$ cat src/rtl/alu_seq.sv
// Handshaked WIDTH-bit ALU: add/sub/logic retire in one cycle, mul/div iterate one bit per cycle.
// Define MUL_SIGNED_EN to make opcode 111 a signed multiply; otherwise opcode 111 returns 0.
module alu_seq #(
  parameter  int WIDTH = 16,
  localparam int CNT_W = $clog2(WIDTH) + 1
) (
  input  logic                 clk,
  input  logic                 reset,
  input  logic                 start,
  input  logic [2:0]           opcode,
  input  logic [WIDTH-1:0]     a,
  input  logic [WIDTH-1:0]     b,
  output logic                 busy,
  output logic                 done,
  output logic [2*WIDTH-1:0]   result_low,
  output logic [2*WIDTH-1:0]   result_high,
  output logic                 div_by_zero
);

  localparam int W2 = 2 * WIDTH;

  typedef enum logic [2:0] {
    OP_ADD = 3'b000, OP_SUB = 3'b001, OP_MUL = 3'b010, OP_DIV  = 3'b011,
    OP_AND = 3'b100, OP_OR  = 3'b101, OP_XOR = 3'b110, OP_SMUL = 3'b111
  } op_t;

  typedef enum logic [1:0] {IDLE, CALC, FIN} state_t;

  state_t             state_q;
  op_t                op_q;
  logic [WIDTH-1:0]   opnd_q;   // multiplicand or divisor
  logic [WIDTH-1:0]   hi_q;     // product high half / partial remainder
  logic [WIDTH-1:0]   lo_q;     // multiplier / quotient being shifted in
  logic [CNT_W-1:0]   cnt_q;

  logic               is_multi;
  logic [W2-1:0]      single_res;
  logic [WIDTH:0]     mul_sum;
  logic [WIDTH:0]     div_shift;
  logic [WIDTH:0]     div_diff;
  logic               div_ge;
  logic [W2-1:0]      product;

`ifdef MUL_SIGNED_EN
  logic               neg_q;
  logic [WIDTH-1:0]   a_mag;
  logic [WIDTH-1:0]   b_mag;
`endif

  always_comb begin
    // NOTE: every signal gets a default before the case so no path can infer a latch.
    single_res = '0;
    is_multi   = (opcode == OP_MUL) || (opcode == OP_DIV);
    case (op_t'(opcode))
      OP_ADD:  single_res = W2'({1'b0, a} + {1'b0, b});
      OP_SUB:  single_res = {{WIDTH{1'b0}}, a} - {{WIDTH{1'b0}}, b};
      OP_AND:  single_res = W2'(a & b);
      OP_OR:   single_res = W2'(a | b);
      OP_XOR:  single_res = W2'(a ^ b);
      default: single_res = '0;
    endcase

    mul_sum   = {1'b0, hi_q} + (lo_q[0] ? {1'b0, opnd_q} : '0);
    div_shift = {hi_q, lo_q[WIDTH-1]};
    div_diff  = div_shift - {1'b0, opnd_q};
    div_ge    = div_shift >= {1'b0, opnd_q};
    product   = {hi_q, lo_q};

`ifdef MUL_SIGNED_EN
    if (opcode == OP_SMUL) is_multi = 1'b1;
    a_mag = a[WIDTH-1] ? -a : a;
    b_mag = b[WIDTH-1] ? -b : b;
    if (neg_q) product = -{hi_q, lo_q};
`endif
  end

  // NOTE: all state uses non-blocking assignments so every register samples pre-edge values.
  always_ff @(posedge clk) begin
    if (reset) begin
      state_q     <= IDLE;
      op_q        <= OP_ADD;
      opnd_q      <= '0;
      hi_q        <= '0;
      lo_q        <= '0;
      cnt_q       <= '0;
      busy        <= 1'b0;
      done        <= 1'b0;
      div_by_zero <= 1'b0;
      result_low  <= '0;
      result_high <= '0;
`ifdef MUL_SIGNED_EN
      neg_q       <= 1'b0;
`endif
    end else begin
      case (state_q)
        IDLE: begin
          done <= 1'b0;
          if (start) begin
            op_q        <= op_t'(opcode);
            opnd_q      <= b;
            cnt_q       <= '0;
            busy        <= 1'b1;
            div_by_zero <= 1'b0;
`ifdef MUL_SIGNED_EN
            neg_q       <= 1'b0;
`endif
            if (is_multi) begin
              state_q <= CALC;
              hi_q    <= '0;
              lo_q    <= a;
`ifdef MUL_SIGNED_EN
              if (opcode == OP_SMUL) begin
                lo_q   <= a_mag;
                opnd_q <= b_mag;
                neg_q  <= a[WIDTH-1] ^ b[WIDTH-1];
              end
`endif
            end else begin
              state_q      <= FIN;
              {hi_q, lo_q} <= single_res;
            end
          end
        end

        CALC: begin
          cnt_q <= cnt_q + 1'b1;
          if (op_q == OP_DIV) begin
            hi_q <= div_ge ? div_diff[WIDTH-1:0] : div_shift[WIDTH-1:0];
            lo_q <= {lo_q[WIDTH-2:0], div_ge};
          end else begin
            hi_q <= mul_sum[WIDTH:1];
            lo_q <= {mul_sum[0], lo_q[WIDTH-1:1]};
          end
          if (cnt_q == CNT_W'(WIDTH - 1)) state_q <= FIN;
        end

        FIN: begin
          state_q <= IDLE;
          done    <= 1'b1;
          busy    <= 1'b0;
          if (op_q == OP_DIV) begin
            result_low  <= {{WIDTH{1'b0}}, lo_q};
            result_high <= {{WIDTH{1'b0}}, hi_q};
            div_by_zero <= (opnd_q == '0);
          end else begin
            result_low  <= product;
            result_high <= '0;
          end
        end

        default: state_q <= IDLE;
      endcase
    end
  end

endmodule
$ cat config.mk
export PLATFORM = asap7
export DESIGN_NAME = alu_seq
export DESIGN_NICKNAME = d
export VERILOG_FILES = /design/src/rtl/alu_seq.sv
export SDC_FILE = /design/constraint.sdc
export NUM_CORES = 1
export LEC_CHECK = 0
export ABC_CLOCK_PERIOD_IN_PS = 1205
export BUFFER_PORTS_ARGS = -buffer_cell BUFx2_ASAP7_75t_R
export CAP_MARGIN = 20
export CELL_PAD_IN_SITES_DETAIL_PLACEMENT = 1
export CELL_PAD_IN_SITES_GLOBAL_PLACEMENT = 1
export CORE_ASPECT_RATIO = 0.8
export CORE_MARGIN = 2.5
export CORE_UTILIZATION = 50
export CORNER = TC
export CTS_BUF_LIST = BUFx4_ASAP7_75t_R BUFx8_ASAP7_75t_R
export DETAILED_ROUTE_END_ITERATION = 7
export PLACE_DENSITY = 0.94
export SETUP_SLACK_MARGIN = 5.0
export SYNTH_ARGS = -nofsm -noshare
export SYNTH_HDL_FRONTEND = slang
export SYNTH_SLANG_ARGS = --single-unit
$ cat constraint.sdc
# times in ps, capacitances in fF
create_clock -name clk -period 1205 [get_ports clk]
set_input_delay 241 -clock clk [delete_from_list [all_inputs] [get_ports clk]]
set_output_delay 241 -clock clk [all_outputs]
set_load 2 [all_outputs]
$ cat asap7_excerpts/config.mk
# Excerpt of asap7/config.mk
# The design's config.mk overrides what is set with ?=.
export DONT_USE_CELLS          = *x1p*_ASAP7* *xp*_ASAP7*
export DONT_USE_CELLS          += SDF* ICG*
export MIN_ROUTING_LAYER       ?= M2
export MIN_CLK_ROUTING_LAYER   ?= M4
export MAX_ROUTING_LAYER       ?= M7
$ cat asap7_excerpts/tech.lef
# Excerpt of asap7/lef/asap7_tech_1x_201209.lef
LAYER M2
  TYPE ROUTING ;
  DIRECTION HORIZONTAL ;
  WIDTH 0.018 ;
  PITCH 0.045 0.036 ;
END M2
LAYER M3
  TYPE ROUTING ;
  DIRECTION VERTICAL ;
  PITCH 0.036 ;
  WIDTH 0.018 ;
END M3
LAYER M4
  TYPE ROUTING ;
  DIRECTION HORIZONTAL ;
  PITCH 0.048 ;
  WIDTH 0.024 ;
END M4
LAYER M5
  TYPE ROUTING ;
  DIRECTION VERTICAL ;
  PITCH 0.048 ;
  WIDTH 0.024 ;
END M5
LAYER M6
  TYPE ROUTING ;
  DIRECTION HORIZONTAL ;
  PITCH 0.064 ;
  WIDTH 0.032 ;
END M6
LAYER M7
  TYPE ROUTING ;
  DIRECTION VERTICAL ;
  PITCH 0.064 ;
  WIDTH 0.032 ;
  TYPE ROUTING ;
  DIRECTION VERTICAL ;
END M7
# Excerpt of asap7/lef/asap7sc7p5t_28_R_1x_220121a.lef
SITE asap7sc7p5t
  CLASS CORE ;
  SIZE 0.054 BY 0.270 ;
END asap7sc7p5t
$ cat asap7_excerpts/setRC.tcl
# Excerpt of asap7/setRC.tcl
# kohm/um and fF/um, for estimates until the routed wires are extracted.
set_layer_rc -layer M2 -resistance 4.62311E-02 -capacitance 1.84542E-01
set_layer_rc -layer M3 -resistance 3.63251E-02 -capacitance 1.53955E-01
set_layer_rc -layer M4 -resistance 2.03083E-02 -capacitance 1.89434E-01
set_layer_rc -layer M5 -resistance 1.93005E-02 -capacitance 1.71593E-01
set_layer_rc -layer M6 -resistance 1.18619E-02 -capacitance 1.76146E-01
set_layer_rc -layer M7 -resistance 1.25311E-02 -capacitance 1.47030E-01
set_wire_rc -signal -resistance 3.23151E-02 -capacitance 1.73323E-01
set_wire_rc -clock -resistance 5.13971E-02 -capacitance 1.44549E-01
$ cat asap7_excerpts/cells.lib
/* Excerpt of the cell library that the flow read, with its values unchanged. Cells: for some kinds
   of gate, the type with the most instances after synthesis (run 1). Some cells of the worst setup
   path after layout (run 1) are included. Some of that path's arcs have their delay table, with
   only the index points near the path's slews and loads. Of an arc's conditions, only those that
   set its delay on the path are kept. Units and nominal conditions, the same in each file, are
   given once. Other cells, attributes and tables are omitted. */
/* asap7/lib/NLDM/asap7sc7p5t_AO_RVT_TT_nldm_211120.lib.gz */
library (asap7sc7p5t_AO_RVT_TT_nldm_211120) {
  delay_model : table_lookup;
  capacitive_load_unit (1,ff);
  leakage_power_unit : "1pW";
  time_unit : "1ps";
  voltage_unit : "1V";
  nom_temperature : 25;
  nom_voltage : 0.7;
  operating_conditions (PVT_0P7V_25C) {
    process : 1;
    temperature : 25;
    voltage : 0.7;
  }
  lu_table_template (delay_template_7x7_x1) {
    variable_1 : input_net_transition;
    variable_2 : total_output_net_capacitance;
  }
  cell (AOI21x1_ASAP7_75t_R) {
    area : 0.11664;
    pin (Y) {
      direction : output;
      function : "(!A1 * !B) + (!A2 * !B)";
      max_capacitance : 23.04;
      timing () {
        related_pin : "B";
        timing_sense : negative_unate;
        timing_type : combinational;
        when : "(A1 * !A2)";
        cell_rise (delay_template_7x7_x1) {
          index_1 ("20, 40");
          index_2 ("5.76, 11.52");
          values ( \
            "34.8207, 57.2122", \
            "41.5055, 63.7484" \
          );
        }
      }
    }
    pin (A1) {
      direction : input;
      capacitance : 1.11252;
    }
    pin (A2) {
      direction : input;
      capacitance : 0.963289;
    }
    pin (B) {
      direction : input;
      capacitance : 1.13437;
    }
  }
}
/* asap7/lib/NLDM/asap7sc7p5t_INVBUF_RVT_TT_nldm_220122.lib.gz */
library (asap7sc7p5t_INVBUF_RVT_TT_nldm_211120) {
  lu_table_template (delay_template_7x7_x1) {
    variable_1 : input_net_transition;
    variable_2 : total_output_net_capacitance;
  }
  cell (BUFx2_ASAP7_75t_R) {
    area : 0.0729;
    leakage_power () {
      value : 136.426;
    }
    pin (Y) {
      direction : output;
      function : "A";
      max_capacitance : 92.16;
      timing () {
        related_pin : "A";
        timing_sense : positive_unate;
        timing_type : combinational;
        cell_fall (delay_template_7x7_x1) {
          index_1 ("5, 10, 20");
          index_2 ("11.52, 23.04");
          values ( \
            "36.4587, 55.2937", \
            "38.1668, 57.0363", \
            "41.7962, 60.6564" \
          );
        }
      }
    }
    pin (A) {
      direction : input;
      capacitance : 0.534279;
    }
  }
  cell (INVx1_ASAP7_75t_R) {
    area : 0.04374;
    leakage_power () {
      value : 51.1588;
    }
    pin (Y) {
      direction : output;
      function : "!A";
      max_capacitance : 46.08;
      timing () {
        related_pin : "A";
        timing_sense : negative_unate;
        timing_type : combinational;
        cell_rise (delay_template_7x7_x1) {
          index_1 ("40, 80, 160");
          index_2 ("5.76, 11.52, 23.04");
          values ( \
            "39.9619, 62.513, 107.798", \
            "54.3196, 77.9532, 123.03", \
            "74.7708, 106.1, 154.007" \
          );
        }
      }
    }
    pin (A) {
      direction : input;
      capacitance : 0.619928;
    }
  }
}
/* asap7/lib/NLDM/asap7sc7p5t_OA_RVT_TT_nldm_211120.lib.gz */
library (asap7sc7p5t_OA_RVT_TT_nldm_211120) {
  lu_table_template (delay_template_7x7_x1) {
    variable_1 : input_net_transition;
    variable_2 : total_output_net_capacitance;
  }
  cell (OA211x2_ASAP7_75t_R) {
    area : 0.11664;
    pin (Y) {
      direction : output;
      function : "(A1 * B * C) + (A2 * B * C)";
      max_capacitance : 92.16;
      timing () {
        related_pin : "B";
        timing_sense : positive_unate;
        timing_type : combinational;
        when : "(A1 * !A2 * C)";
        cell_rise (delay_template_7x7_x1) {
          index_1 ("20, 40, 80");
          index_2 ("1.44, 2.88");
          values ( \
            "30.5514, 34.6914", \
            "35.2752, 39.3389", \
            "41.9264, 46.1961" \
          );
        }
      }
    }
    pin (A1) {
      direction : input;
      capacitance : 0.488092;
    }
    pin (A2) {
      direction : input;
      capacitance : 0.516908;
    }
    pin (B) {
      direction : input;
      capacitance : 0.393812;
    }
    pin (C) {
      direction : input;
      capacitance : 0.404454;
    }
  }
}
/* asap7/lib/NLDM/asap7sc7p5t_SEQ_RVT_TT_nldm_220123.lib */
library (asap7sc7p5t_SEQ_RVT_TT_nldm_220123) {
  cell (DFFHQNx1_ASAP7_75t_R) {
    area : 0.2916;
    leakage_power () {
      value : 229.737;
    }
    pin (QN) {
      direction : output;
      function : "IQN";
      max_capacitance : 46.08;
    }
    pin (CLK) {
      direction : input;
      capacitance : 0.474736;
    }
    pin (D) {
      direction : input;
      capacitance : 0.558822;
    }
    ff (IQN,IQNN) {
      clocked_on : "CLK";
      next_state : "!D";
    }
  }
}
/* asap7/lib/NLDM/asap7sc7p5t_SIMPLE_RVT_TT_nldm_211120.lib.gz */
library (asap7sc7p5t_SIMPLE_RVT_TT_nldm_211120) {
  lu_table_template (delay_template_7x7_x1) {
    variable_1 : input_net_transition;
    variable_2 : total_output_net_capacitance;
  }
  cell (AND3x1_ASAP7_75t_R) {
    area : 0.08748;
    pin (Y) {
      direction : output;
      function : "(A * B * C)";
      max_capacitance : 46.08;
      timing () {
        related_pin : "C";
        timing_sense : positive_unate;
        timing_type : combinational;
        cell_rise (delay_template_7x7_x1) {
          index_1 ("80, 160, 320");
          index_2 ("0.72, 1.44");
          values ( \
            "33.3822, 37.2865", \
            "39.6781, 43.7865", \
            "48.1156, 52.6303" \
          );
        }
      }
    }
    pin (A) {
      direction : input;
      capacitance : 0.589755;
    }
    pin (B) {
      direction : input;
      capacitance : 0.553015;
    }
    pin (C) {
      direction : input;
      capacitance : 0.55229;
    }
  }
  cell (NOR2x1_ASAP7_75t_R) {
    area : 0.08748;
    pin (Y) {
      direction : output;
      function : "(!A * !B)";
      max_capacitance : 46.08;
      timing () {
        related_pin : "B";
        timing_sense : negative_unate;
        timing_type : combinational;
        cell_fall (delay_template_7x7_x1) {
          index_1 ("10, 20, 40");
          index_2 ("1.44, 2.88");
          values ( \
            "11.5417, 16.4448", \
            "14.8341, 19.867", \
            "19.5744, 26.2043" \
          );
        }
      }
    }
    pin (A) {
      direction : input;
      capacitance : 1.00136;
    }
    pin (B) {
      direction : input;
      capacitance : 1.01718;
    }
  }
}
== Yosys cells after proc, flatten, opt, wreduce, memory -nomap -nowiden ==
Cells that the tools add are included.

* Memories kept: 0
* Bits in read-only memories: 0
* Input bits: 38
* Register bits: 125
* RAM bits: 0
* Word-level logic and storage cells: 69
* Bits in latches: 0
* Output and inout bits: 67

* Shifts and indexed selects: 0
* Add/sub/neg operators: 5
* Eq/ne operators: 13
* Multiplexer cells: 25
* Reductions and logical operators: 11
* Multipliers: 0
* Order comparisons: 1
* Div/mod/pow operators: 0
* Bitwise logic cells: 3

{| class="wikitable"
|+ Operator list
! kind !! number
|-
| case mux 32 bit (5 select lines) || 1
|-
| two-way mux 16 bit || 9
|-
| case mux 16 bit (2 select lines) || 2
|-
| adder 16 x 16 -> 17 bit || 2
|-
| two-way mux 32 bit || 1
|-
| >= comparator 17 x 16 -> 1 bit || 1
|-
| subtractor 16 x 16 -> 17 bit || 1
|-
| bitwise AND 16 bit || 1
|-
| logical NOT 16 bit || 1
|-
| OR 16 bit || 1
|-
| subtractor 16 bit || 1
|-
| XOR 16 bit || 1
|-
| case mux 5 bit (2 select lines) || 1
|-
| == test 3 x 2 -> 1 bit, second input constant || 3
|-
| == test 3 bit, second input constant || 3
|-
| AND reduction 2 bit || 4
|-
| two-way mux 2 bit || 3
|-
| inequality test 2 bit, second input constant || 3
|-
| case mux 1 bit (2 select lines) || 3
|-
| adder 5 x 1 -> 5 bit, second input constant || 1
|-
| == test 5 x 4 -> 1 bit, second input constant || 1
|-
| two-way mux 5 bit || 1
|-
| case mux 2 bit (2 select lines) || 1
|-
| nonzero test 2 bit || 2
|-
| 8 further kinds || 10
|}

== Longest topological paths before layout ==
Gate-level depths: netlist (run 1).

* Depth in word-level cells: 5
* Depth in mapped cells: 14

== Least setup slack after synthesis (run 1) ==
Ideal clock, no wire load.

* Path type: input-to-reg
* From: in a[0]
* To: reg hi_q[10]
* Setup slack: 586.1 ps
* Buffers on the path: 1
* Arrival time: 612.1 ps
* Library setup time: 6.8 ps
* Data required time: 1198.2 ps
* Stages: 13
* Cell sequence: INVx1 -> AND2x2 -> FAx1 -> OR2x2 -> AOI221x1 -> OA211x2 -> OA31x2 -> OR4x1 -> AOI21x1 -> AOI21x1 -> BUFx2 -> OA21x2 -> OA211x2

* Longest elaborated chain between the ends: 5

{| class="wikitable"
|+ RTL lines
! item !! RTL line !! text
|-
| from (decl) || 11 || <nowiki>input logic [WIDTH-1:0] a,</nowiki>
|-
| subtractor 16 x 16 -> 17 bit || 56 || <nowiki>OP_SUB: single_res = {{WIDTH{1'b0}}, a} - {{WIDTH{1'b0}}, b};</nowiki>
|-
| case mux 32 bit (5 select lines) || 54 || <nowiki>case (op_t'(opcode))</nowiki>
|-
| two-way mux 16 bit || 107 || <nowiki>if (is_multi) begin</nowiki>
|-
| two-way mux 16 bit || 98 || <nowiki>if (start) begin</nowiki>
|-
| case mux 16 bit (2 select lines) || 95 || <nowiki>case (state_q)</nowiki>
|-
| to (signal assigned) || 120 || <nowiki>{hi_q, lo_q} <= single_res;</nowiki>
|-
| to (signal assigned) || 128 || <nowiki>hi_q <= div_ge ? div_diff[WIDTH-1:0] : div_shift[WIDTH-1:0];</nowiki>
|-
| to (signal assigned) || 131 || <nowiki>hi_q <= mul_sum[WIDTH:1];</nowiki>
|-
| to (decl) || 32 || <nowiki>logic [WIDTH-1:0] hi_q;</nowiki>
|}

Every way passes these cells. The select of a mux whose other input is x is not followed.
A chain may end at the register's enable or synchronous reset.

== Final worst setup path (run 1) ==
* From: in opcode[2]
* To: reg hi_q[15]

* Longest elaborated chain between the ends: 5
* Elaborated cells between the ends (all ways): 12
* Classes of those cells: 6 x eq/ne; 4 x mux; 2 x reduce/logical

{| class="wikitable"
|+ RTL lines
! item !! RTL line !! text
|-
| from (decl) || 10 || <nowiki>input logic [2:0] opcode,</nowiki>
|-
| == test 3 bit, or another cell as far along || 54 ||
|-
| case mux 32 bit (5 select lines) or logical OR 1 bit (tied branches) || 54, 53 ||
|-
| two-way mux 16 bit (*) || 107 ||
|-
| two-way mux 16 bit (*) || 98 ||
|-
| case mux 16 bit (2 select lines) (*) || 95 ||
|}

Mark *: on every way between the ends. The rest lies on a longest branch, timed or not. The select of a mux whose other input is x is not followed.

== Cells and area after synthesis (run 1), for the excerpt's cell types ==
{| class="wikitable"
|+ Cells by type
! cell !! number !! area (um^2)
|-
| INVx1 || 130 || 5.686
|-
| BUFx2 || 119 || 8.675
|-
| DFFHQNx1 || 109 || 31.784
|-
| OA211x2 || 85 || 9.914
|-
| AND3x1 || 58 || 5.074
|-
| NOR2x1 || 45 || 3.937
|-
| AOI21x1 || 17 || 1.983
|-
| types not in the excerpt (38) || 733 || 82.012
|-
| all cells || 1296 || 149.066
|}

== Worst setup path after layout (run 1), arc by arc ==
Loads are pin plus wire capacitance. Wire resistance can move a delay away from a plain table lookup.

* Path type: input-to-reg
* Arrival at the input port: 241.0 ps

{| class="wikitable"
|+ Arc by arc
! cell !! pins !! transitions !! input wire delay (ps) !! input slew (ps) !! output load (fF) !! cell delay (ps)
|-
| BUFx2 || A -> Y || fall -> fall || 0.1 || 0.2 || 17.30 || 40.6
|-
| INVx1 || A -> Y || fall -> rise || 6.2 || 71.4 || 15.97 || 90.6
|-
| AND3x1 || A -> Y || rise -> rise || 1.1 || 154.0 || 12.33 || 94.5
|-
| AND3x1 || C -> Y || rise -> rise || 0.9 || 118.9 || 1.08 || 38.4
|-
| NOR2x1 || B -> Y || rise -> fall || 0.1 || 18.8 || 2.01 || 16.3
|-
| AOI21x1 || B -> Y || fall -> rise || 0.2 || 36.1 || 11.48 || 60.7
|-
| OA21x2 || A2 -> Y || rise -> rise || 2.2 || 111.2 || 3.78 || 46.9
|-
| OA211x2 || B -> Y || rise -> rise || 0.8 || 27.5 || 0.60 || 29.9
|}

* Arrival time: 670.5 ps
* Data required time: 1260.4 ps
* Setup slack: 589.9 ps

==> metrics.log, run 1 <==
INFO  metric die_outline_height = 20.44 um
INFO  metric required = between 1000 and 1500 ps
INFO  metric floorplan.io_pins = 105
INFO  metric hold_viol_final = 0
INFO  metric yosys.area.top_type_share = 21.32%
INFO  metric yosysWarningCount = 1
INFO  metric synth_to_final_area_change = 1.907%
INFO  metric mostFrequentLayoutCell = INVx1
INFO  metric cts_hold_repair.buffers = 0
INFO  metric rsz0062_at_grt = false
INFO  metric ys_async_sr_fraction = 0%
INFO  metric final_cell_mix = INVx1, DFFHQNx1, AO21x1, BUFx2, OA211x2
INFO  metric initialDrtViolationCount = 409
INFO  metric criticalPathCategory = input pin to register
INFO  metric grt_overflow_total = 0
INFO  metric setup_violations = 0
INFO  metric track_usage = 9.072%
INFO  metric m3_length = 1763 um
INFO  metric initial_drt_pass_iterations = 4
INFO  metric detail_route.wirelength = 3862 um
INFO  metric post_drt_via_cell_ratio = 8.464
INFO  metric wl_m2 = 1494 um
INFO  metric sequential_area = 31.78 um2
INFO  metric synthDistinctLibCells = 45
INFO  metric detailroute.via_count = 11850
INFO  metric place_congestion = 0.5817
INFO  metric num_rows = 56
INFO  metric cts_buffer_depth = 2
INFO  metric initial_core_util = between 50% and 60%
INFO  metric worst_path_max_fanout = 23
INFO  metric r2r_cells = 11
INFO  metric netlist_instances = 1296
INFO  metric topRoutingLayerUsed = M5
INFO  metric worst_hold_path.num_cells = 2
INFO  metric maxSlewViolCount = 0
INFO  metric critical_path.n_buffers_inverters = 2
INFO  metric worst_skew_pair_latency = roughly 73 ps
INFO  metric leakagePower = 0.1317 uW
INFO  metric fill_cells = 2079
INFO  metric grt_first_pass_wirelength = 5898 um
INFO  metric synth_largest_area_cell = DFFHQNx1
INFO  metric setup.reg_to_reg.worst_slack = 634 ps
INFO  metric critPathLaunchType = input pin
INFO  metric worst_hold_path_type = register to register
INFO  metric finish.net_count = 1325
INFO  metric cts_inserted_buffers = 9
INFO  metric antenna_cells = 0
INFO  metric clock_tree_root_driver_cell = BUFx4
INFO  metric wl_m4 = 488 um
INFO  metric worstMarginPinSlew = 295.6 ps
INFO  metric drtAntennaViolNets = 0
INFO  metric htree_levels = 3
INFO  metric crit_path_end_kind = register
INFO  metric min_to = result_low[30]
INFO  metric drive_gt1_share = 42.00%
INFO  metric dieWidth = around 24 um
INFO  metric drt-wirelength-per-cell = 2.759 um
INFO  metric critical_path.top_delay_family = simple AND/OR/NAND/NOR gates
INFO  metric port-buffer-count = approximately 90
INFO  metric core-area = 290.7 um2
INFO  metric place_hpwl = 2890 um
INFO  metric max-vdd-ir-drop = about 0.8 mV
INFO  metric run_status = completed
INFO  metric hold_path_startpoint = result_low[30]
INFO  metric reg2reg_to = hi_q[15]
INFO  metric ff_latch_count_synth = 109
INFO  metric post-route-period-util = 51.05%
INFO  metric ctsResizeCount = 0
INFO  metric worst_path_most_repeated_cell = AND3x1
INFO  metric grt_max_degree = between 80 and 90
INFO  metric netlist_area_before_placement = 149.1 um2
INFO  metric yosys-top-cells-area = DFFHQNx1, OA211x2, BUFx2
INFO  metric tritoncts = done
INFO  metric cpPeakStageDelay = 95 ps
INFO  metric cp_data_arrival_time = 671 ps
INFO  metric tritoncts_num_sinks = 109
INFO  metric timing.critical_path.cells = BUFx2 > INVx1 > AND3x1 > AND3x1 > NOR2x1 > AOI21x1 > OA21x2 > OA211x2
INFO  metric drv_cap = 0
INFO  metric post_synth.cell_area_avg = 0.1150 um2
INFO  metric first_global_vias = 10730
INFO  metric cp_slowest_cell = AND3x1
INFO  metric power.density_cell_area = 2265 nW/um2
INFO  metric drc = 0
INFO  metric clkSlewWorstSetupHoldPaths = 35 ps
INFO  metric post_cts_repair_timing_setup_buffer_count = 0
INFO  metric slew_headroom = 7.628%
INFO  metric r2r-start = lo_q[0]
INFO  metric floorplan.die_area = about 500 um2
INFO  metric final_period_demand_of_the_worst_path = 615.1 ps
INFO  metric achievable-frequency = 1626 MHz
INFO  metric final.hold.worst_slack = 62.94 ps
INFO  metric setup_tns = 0 ps
INFO  metric timing.clock.skew = 7.168 ps
INFO  metric synth.yosys.seq_area_share = 21.32%
INFO  metric synth_top_flop_cell = DFFHQNx1
INFO  metric footprint_of_the_multi_input_gates = 100.6 um2
-- kinds of logic (layout without fill, tap and decap cells) --
| group | count (synthesis) | after routing | synth area share (%) |
|---|---|---|---|
| AOI/OAI and AO/OA | 398 | 398 | 30.51 |
| and+or+nand+nor | 381 | 381 | 22.80 |
| buffers and inverters | 268 | 245 | 11.14 |
| DFF | 109 | 109 | 21.32 |
| xor gates and xnor gates | 88 | 88 | 9.517 |
| adders and majority gates | 51 | 51 | 4.685 |
| other | 1 | 16 | 0.02934 |
-- worst reg2reg max path, stage delays in order (launching register included) --
cell and delay [ps]:
DFFHQNx1 139, NOR2x1 59, FAx1 61, OR2x2 37
MAJx2 24, OAI21x1 16, AO21x1 42, AO221x1 45
AO222x2 46, AO221x1 31, OR3x1 29, OA211x2 37
-- final cells by class --
class	instances	area share (%)
Tap cell	112	2.150
Tie cell	16	0.4607
Multi-Input combinational cell	918	66.24
Inverter	136	4.021
Sequential cell	109	20.92
Timing Repair Buffer	93	4.511
Clock inverter	7	1.085
Clock buffer	9	0.6047
-- layer usage --
| metal | up-vias | track usage, % |
|---|---|---|
| M6 | 0 | 0 |
| M4 | 96 | 2.908 |
| M1 | 4445 | - |
| M7 | - | 0 |
| M5 | 0 | 1.816 |
| M3 | 815 | 17.30 |
| M2 | 6494 | 21.98 |
-- through the flow --
| stage | instance area (um2) | worst slack [ps] | std cells | util (%) | power [uW] |
|---|---|---|---|---|---|
| after global placement | 149.3 | 529.5 | 1384 | 51.38 | 282.2 |
| final | 151.9 | 589.9 | 1400 | 52.26 | 344.1 |
| after floorplan | 149.7 | 586.1 | 1311 | - | 271.9 |
| after detailed placement | 149.3 | 523.6 | 1384 | 51.38 | 284.5 |
| after global routing | 151.9 | 583.6 | 1400 | 52.26 | 353.5 |
| after CTS | 151.9 | 599.2 | 1400 | 52.26 | 343.0 |
-- synth_stat cells, drive strengths merged, types with 3 or more instances --
library cell,instances
XNOR2,54
AND5,5
FA,4
OAI22,3
OA21,82
AND2,80
AOI211,7
AND3,58
MAJ,47
AO221,23
OR3,53
AOI22,5
OAI21,20
NOR2,45
AO32,36
BUF,132
AOI21,17
INV,136
AO21,91
AOI221,3
OR2,34
AO22,13
XOR2,34
AND4,11
NAND2,80
OA211,85
OR4,12
OA31,5
DFFHQN,109
AO222,3
AO31,3
-- report_power, final --
group	leakage, uW	switching (uW)	internal (uW)	total (uW)
Clock	0.00225	43.9	18.5	62.4
Sequential	0.0243	15.3	117	132
Combinational	0.105	74.7	74.8	150
-- registers in the layout, summed over array words and instances, names as in the netlist --
| name | cells |
|---|---|
| result_high | 16 |
| done | 1 |
| busy | 1 |
| div_by_zero | 1 |
| cnt_q | 5 |
| lo_q | 16 |
| hi_q | 16 |
| opnd_q | 16 |
| op_q | 3 |
| state_q | 2 |
| result_low | 32 |
-- how the worst max path moves through the flow --
stage	from	to	slack [ps]	cells after the start
final	opcode[2]	hi_q[15]	590	8
after global routing	opcode[2]	hi_q[15]	584	8
after CTS	a[0]	hi_q[15]	599	13
after detailed placement	a[0]	hi_q[10]	524	13
after global placement	a[0]	hi_q[15]	530	13
after floorplan	a[0]	hi_q[10]	586	13
Power figures use the tool's default switching activity.
==> run 2: changes to the inputs <==
Settings changed: ABC_CLOCK_PERIOD_IN_PS 1205 to 551, CORE_UTILIZATION 50 to 44, PLACE_DENSITY 0.94 to 0.88.
Clock period 1205 ps to 551 ps, I/O delays scaled along.
==> metrics.log, run 2 (synthesis gave the netlist of run 1 again) <==
INFO  metric clkSlewWorstSetupHoldPaths = 35 ps (about the same)
INFO  metric initialDrtViolationCount = 300 (was 409)
INFO  metric synth_to_final_area_change = 4.206% (was 1.907%)
INFO  metric hold_viol_final = 0 (unchanged)
INFO  metric final.hold.worst_slack = 62.24 ps (was 62.94 ps)
INFO  metric antenna_cells = 0 (unchanged)
INFO  metric place_hpwl = 3128 um (was 2890 um)
INFO  metric clock_power_share = 17.8% (was 18.1%)
INFO  metric post-route-period-util = 89.27%
INFO  metric maxSlewViolCount = 0 (unchanged)
INFO  metric switching_fraction = 38.78% (was 38.89%)
INFO  metric cp_slowest_cell = DFFHQNx1 (was AND3x1)
INFO  metric first_global_vias = 11050 (was 10730)
INFO  metric floorplan.io_pins = 105 (unchanged)
INFO  metric power.density_cell_area = 4917 nW/um2 (was 2265 nW/um2)
INFO  metric critPathLaunchType = register (was input pin)
INFO  metric leakagePower = 0.1370 uW (was 0.1317 uW)
INFO  metric htree_levels = 3 (unchanged)
INFO  metric worst_path_most_repeated_cell = AO32x1 (was AND3x1)
INFO  metric cts_buffer_depth = 2 (unchanged)
INFO  metric tritoncts_num_sinks = 109 (unchanged)
INFO  metric sequentialPowerShare = 36.4% (was 38.4%)
INFO  metric timing.critical_path.cells = INVx1 > AO22x1 > AO32x1 > AO21x2 > AO32x1 > AO21x1 > BUFx3 > AND4x1 > OR4x1 > OA211x2 (was BUFx2 > INVx1 > AND3x1 > AND3x1 > NOR2x1 > AOI21x1 > OA21x2 > OA211x2)
INFO  metric setup_violations = 0 (unchanged)
INFO  metric track_usage = 8.700% (was 9.072%)
INFO  metric detailroute.via_count = 12410 (was 11850)
INFO  metric grt_first_pass_wirelength = 6171 um (was 5898 um)
INFO  metric grt_max_degree = 54 (was 83)
INFO  metric ctsResizeCount = 0 (unchanged)
INFO  metric drive_gt1_share = 43.71% (was 42.00%)
INFO  metric tritoncts = done (unchanged)
INFO  metric topRoutingLayerUsed = M5 (unchanged)
INFO  metric cp_data_arrival_time = 561 ps (was 671 ps)
INFO  metric grt_overflow_total = 0 (unchanged)
INFO  metric internal_power = 467.4 uW (was 210.2 uW)
INFO  metric drtAntennaViolNets = 0 (unchanged)
INFO  metric power.total = 763.8 uW (was 344.1 uW)
INFO  metric run_status = completed (unchanged)
INFO  metric setup_tns = 0 ps (unchanged)
INFO  metric rsz0062_at_grt = false (unchanged)
INFO  metric drc = 0 (unchanged)
INFO  metric floorplan.die_area = 549.0 um2 (was 496.8 um2)
INFO  metric critical_path.n_buffers_inverters = 2 (unchanged)
INFO  metric final_cell_mix = INVx1, DFFHQNx1, AO21x1, BUFx2, OA211x2 (unchanged)
INFO  metric required = 620 ps (was 1260 ps)
INFO  metric detail_route.wirelength = 4119 um (was 3862 um)
INFO  metric slew_headroom = 42.19% (was 7.628%)
INFO  metric achievable-frequency = 2033 MHz
INFO  metric largest_register_ffs = 32 (unchanged)
INFO  metric post_cts_repair_timing_setup_buffer_count = 0 (unchanged)
INFO  metric core-area = 332.4 um2 (was 290.7 um2)
INFO  metric wl_m4 = 495 um (was 488 um)
INFO  metric drt-wirelength-per-cell = 2.847 um (was 2.759 um)
INFO  metric initial_core_util = 44.84% (was 51.28%)
INFO  metric timing.clock.skew = 6.482 ps (was 7.168 ps)
INFO  metric cts_inserted_buffers = 9 (unchanged)
INFO  metric worstMarginPinSlew = 185.0 ps (was 295.6 ps)
INFO  metric combinationalPowerShare = 45.8% (was 43.5%)
INFO  metric finish.net_count = 1364 (was 1325)
INFO  metric net_switching_power = 296.2 uW (was 133.8 uW)
INFO  metric initial_drt_pass_iterations = 5 (was 4)
INFO  metric worst_hold_path_type = register to register (unchanged)
INFO  metric port-buffer-count = 88 (unchanged)
INFO  metric die_outline_height = 21.46 um (was 20.44 um)
INFO  metric m3_length = 1920 um (was 1763 um)
INFO  metric post_drt_via_cell_ratio = 8.573 (was 8.464)
INFO  metric wl_m2 = 1589 um (was 1494 um)
INFO  metric clock_tree_root_driver_cell = BUFx4 (unchanged)
INFO  metric final_period_demand_of_the_worst_path = between 400 and 500 ps
INFO  metric mostFrequentLayoutCell = INVx1 (unchanged)
INFO  metric dieWidth = 25.58 um (was 24.30 um)
INFO  metric cts_hold_repair.buffers = 0 (unchanged)
INFO  metric critical_path.top_delay_family = compound AO/OA/AOI/OAI gates (was simple AND/OR/NAND/NOR gates)
INFO  metric max-vdd-ir-drop = 1.849 mV (was 0.8135 mV)
INFO  metric drv_cap = 0 (unchanged)
INFO  metric num_rows = 60 (was 56)
INFO  metric largest-register = result_low (unchanged)
INFO  metric criticalPathCategory = register to register (was input pin to register)
INFO  metric crit_path_end_kind = register (unchanged)
INFO  metric worst_path_max_fanout = 11 (was 23)
INFO  metric worst_skew_pair_latency = 72 ps (was 73 ps)
INFO  metric cpPeakStageDelay = 99 ps (was 95 ps)
INFO  metric place_congestion = 0.6040 (was 0.5817)
==> run 2: cell count changes in the layout (fill, tap and decap cells not counted) <==
cell,delta
INVx6,-1
INVx8,+1
BUFx3,+39
INVx5,+1
CKINVDCx6p67,-1
==> run 2: stage by stage <==
stage | instance area [um2] | instances | utilization (%) | setup WS, ps
after floorplan | 149.7 | 1311 | - | 37.06
after global placement | 153.0 | 1431 | 46.02 | 21.80
after detailed placement | 153.0 | 1431 | 46.02 | 18.32
after CTS | 155.3 | 1447 | 46.73 | 66.22
after global routing | 155.3 | 1447 | 46.73 | 44.60
final | 155.3 | 1447 | 46.73 | 59.13
==> run 2: worst min-delay path, cell delays in order, from the launching register on <==
cell and delay (ps):
DFFHQNx1 57, OR3x1 18, NAND2x1 7
==> run 2: path summary, 6_finish.rpt <==
| path | start | endpoint | slack (ps) | cells after the start |
|---|---|---|---|---|
| worst max register to register | hi_q[4] | hi_q[10] | 59 | 10 |
| worst min-delay path | result_low[30] | result_low[30] | 62 | 2 |
| worst min register to register | result_low[30] | result_low[30] | 62 | 2 |
| worst max-delay path | hi_q[4] | hi_q[10] | 59 | 10 |
==> run 2: per-layer routing <==
| layer | vias up | track usage, % |
|---|---|---|
| M7 | - | 0 |
| M6 | 0 | 0 |
| M5 | 0 | 1.627 |
| M4 | 99 | 2.321 |
| M3 | 906 | 16.99 |
| M2 | 6875 | 21.20 |
| M1 | 4525 | - |
==> run 2: power groups by stage <==
| stage | combinational, uW | clock, uW | sequential [uW] |
|---|---|---|---|
| 4_1_cts | 346 | 136 | 277 |
| 3_3_place_gp | 340 | 0 | 287 |
| 6_report | 350 | 136 | 278 |
| 5_1_grt | 362 | 143 | 279 |
| 3_5_place_dp | 345 | 0 | 288 |
| 2_1_floorplan | 318 | 0 | 276 |
==> run 2: area by class of cell <==
class,count,area (um2)
Multi-Input combinational cell,918,100.6
Sequential cell,109,31.78
Fill cell,2304,177.1
Timing Repair Buffer,132,10.26
Clock inverter,7,1.429
Clock buffer,9,0.9185
Tie cell,16,0.6998
Tap cell,120,3.499
Inverter,136,6.109
==> run 3: changes to the inputs <==
Settings changed: ABC_CLOCK_PERIOD_IN_PS 551 to 560, CORE_UTILIZATION 44 to 48, PLACE_DENSITY 0.88 to 0.91.
Clock period 551 ps to 560 ps, I/O delays scaled along.
==> metrics.log, run 3 (synthesis gave the netlist of run 1 again) <==
INFO  metric run_status = completed (unchanged)
INFO  metric tritoncts = done (unchanged)
INFO  metric max-vdd-ir-drop = 1.574 mV (was 1.849 mV)
INFO  metric maxSlewViolCount = 0 (unchanged)
INFO  metric slew_headroom = 39.40% (was 42.19%)
INFO  metric antenna_cells = 0 (unchanged)
INFO  metric final.hold.worst_slack = 62.83 ps (was 62.24 ps)
INFO  metric crit_path_end_kind = register (unchanged)
INFO  metric timing.clock.skew = 6.434 ps (was 6.482 ps)
INFO  metric clock_tree_root_driver_cell = BUFx4 (unchanged)
INFO  metric cp_slowest_cell = DFFHQNx1 (unchanged)
INFO  metric clock_power_share = 17.1% (was 17.8%)
INFO  metric hold_viol_final = 0 (unchanged)
INFO  metric worst_hold_path_type = register to register (unchanged)
INFO  metric dieWidth = 24.70 um (was 25.58 um)
INFO  metric drt-wirelength-per-cell = 2.802 um (was 2.847 um)
INFO  metric cts_buffer_depth = 2 (unchanged)
INFO  metric final_cell_mix = INVx1, DFFHQNx1, AO21x1, BUFx2, OA211x2 (unchanged)
INFO  metric post_drt_via_cell_ratio = 8.537 (was 8.573)
INFO  metric net_switching_power = 279.8 uW (was 296.2 uW)
INFO  metric criticalPathCategory = register to register (unchanged)
INFO  metric clkSlewWorstSetupHoldPaths = 33 ps (was 35 ps)
INFO  metric worst_skew_pair_latency = 70 ps (was 72 ps)
INFO  metric cts_hold_repair.buffers = 0 (unchanged)
INFO  metric grt_first_pass_wirelength = 6043 um (was 6171 um)
INFO  metric initialDrtViolationCount = 358 (was 300)
INFO  metric combinationalPowerShare = 45.5% (was 45.8%)
INFO  metric fin_cells = 1426 (was 1447)
INFO  metric post-route-period-util = 90.67% (was 89.27%)
INFO  metric setup_violations = 0 (unchanged)
INFO  metric floorplan.io_pins = 105 (unchanged)
INFO  metric rsz0062_at_grt = false (unchanged)
INFO  metric initial_core_util = 49.28% (was 44.84%)
INFO  metric drtAntennaViolNets = 0 (unchanged)
INFO  metric finish.net_count = 1350 (was 1364)
INFO  metric final_period_demand_of_the_worst_path = 507.7 ps (was 491.9 ps)
INFO  metric largest_register_ffs = 32 (unchanged)
INFO  metric m3_length = 1844 um (was 1920 um)
INFO  metric drv_cap = 0 (unchanged)
INFO  metric post_cts_repair_timing_setup_buffer_count = 0 (unchanged)
INFO  metric num_rows = 57 (was 60)
INFO  metric required = 625 ps (was 620 ps)
INFO  metric leakagePower = 0.1351 uW (was 0.1370 uW)
INFO  metric htree_levels = 3 (unchanged)
INFO  metric cpPeakStageDelay = 97 ps (was 99 ps)
INFO  metric wl_m4 = 530 um (was 495 um)
INFO  metric initial_drt_pass_iterations = 4 (was 5)
INFO  metric core-area = 302.5 um2 (was 332.4 um2)
INFO  metric mostFrequentLayoutCell = INVx1 (unchanged)
INFO  metric port-buffer-count = 88 (unchanged)
INFO  metric power.density_cell_area = 4805 nW/um2 (was 4917 nW/um2)
INFO  metric timing.critical_path.cells = INVx2 > OA211x2 > AO21x1 > OR4x1 > AO32x1 > AO21x1 > AND5x1 > OR4x1 > OA211x2 (was INVx1 > AO22x1 > AO32x1 > AO21x2 > AO32x1 > AO21x1 > BUFx3 > AND4x1 > OR4x1 > OA211x2)
INFO  metric internal_power = 457.6 uW (was 467.4 uW)
INFO  metric wl_m2 = 1501 um (was 1589 um)
INFO  metric detailroute.via_count = 12170 (was 12410)
INFO  metric track_usage = 8.962% (was 8.700%)
INFO  metric cp_data_arrival_time = 573 ps (was 561 ps)
INFO  metric setup_tns = 0 ps (unchanged)
INFO  metric first_global_vias = 10920 (was 11050)
INFO  metric topRoutingLayerUsed = M5 (unchanged)
INFO  metric cts_inserted_buffers = 9 (unchanged)
INFO  metric grt_max_degree = 72 (was 54)
INFO  metric worstMarginPinSlew = 193.9 ps (was 185.0 ps)
INFO  metric grt_overflow_total = 0 (unchanged)
INFO  metric place_hpwl = 3001 um (was 3128 um)
INFO  metric switching_fraction = 37.94% (was 38.78%)
INFO  metric detail_route.wirelength = 3995 um (was 4119 um)
INFO  metric achievable-frequency = 1969 MHz (was 2033 MHz)
INFO  metric dpl.cell_count = 1411 (was 1431)
INFO  metric ctsResizeCount = 0 (unchanged)
INFO  metric floorplan.die_area = 512.9 um2 (was 549.0 um2)
INFO  metric drc = 0 (unchanged)
INFO  metric sequentialPowerShare = 37.4% (was 36.4%)
INFO  metric die_outline_height = 20.76 um (was 21.46 um)
INFO  metric largest-register = result_low (unchanged)
INFO  metric critPathLaunchType = register (unchanged)
INFO  metric place_congestion = 0.5918 (was 0.6040)
INFO  metric worst_path_max_fanout = 19 (was 11)
INFO  metric drive_gt1_share = 43.06% (was 43.71%)
INFO  metric synth_to_final_area_change = 2.973% (was 4.206%)
INFO  metric tritoncts_num_sinks = 109 (unchanged)
==> run 3: worst max-delay path: cells and delay by family, from the launching register on <==
kind / cells / cell delay (ps)
flip-flops: 1 / 97
AO/OA/AOI/OAI: 5 / 230
AND/OR/NAND/NOR: 3 / 130
buffers and inverters: 1 / 37
==> run 3: stage by stage <==
step                      setup WS [ps]  total power [uW]  util, %  area, um2
after floorplan                   46.06             584.8        -      149.7
after global placement            31.47             612.4    50.13      151.6
after detailed placement          22.12             616.8    50.13      151.6
after CTS                         63.17             734.8    50.74      153.5
after global routing              44.22             756.7    50.74      153.5
final                             52.26             737.5    50.74      153.5
==> run 3: cell type report <==
type	count	area, um2
tap	114	3.324
clock buffer	10	1.094
tie	16	0.6998
multi-input combinational	918	100.6
inverter	136	6.109
clock inverter	5	0.7582
timing repair buffer	118	9.098
sequential	109	31.78
fill	2180	149.0
==> run 3: worst paths after layout <==
check	from	endpoint	slack (ps)	depth (start not counted)
worst max-delay path	hi_q[9]	hi_q[3]	52	9
worst min register to register	result_low[30]	result_low[30]	63	2
worst max register to register	hi_q[9]	hi_q[3]	52	9
worst min-delay path	result_low[30]	result_low[30]	63	2
==> run 3: power groups by stage <==
stage / combinational, uW / clock (uW) / sequential [uW]
final: 335 / 126 / 276
after global routing: 348 / 132 / 277
after CTS: 333 / 127 / 275
after detailed placement: 331 / 0 / 285
after global placement: 327 / 0 / 285
after floorplan: 313 / 0 / 272
==> run 3: per-layer routing <==
metal  track usage (%)  vias to the layer above
M1                   -                     4495
M2               21.69                     6734
M3               17.30                      857
M4               2.555                       88
M5               1.900                        0
M6                   0                        0
M7                   0                        -
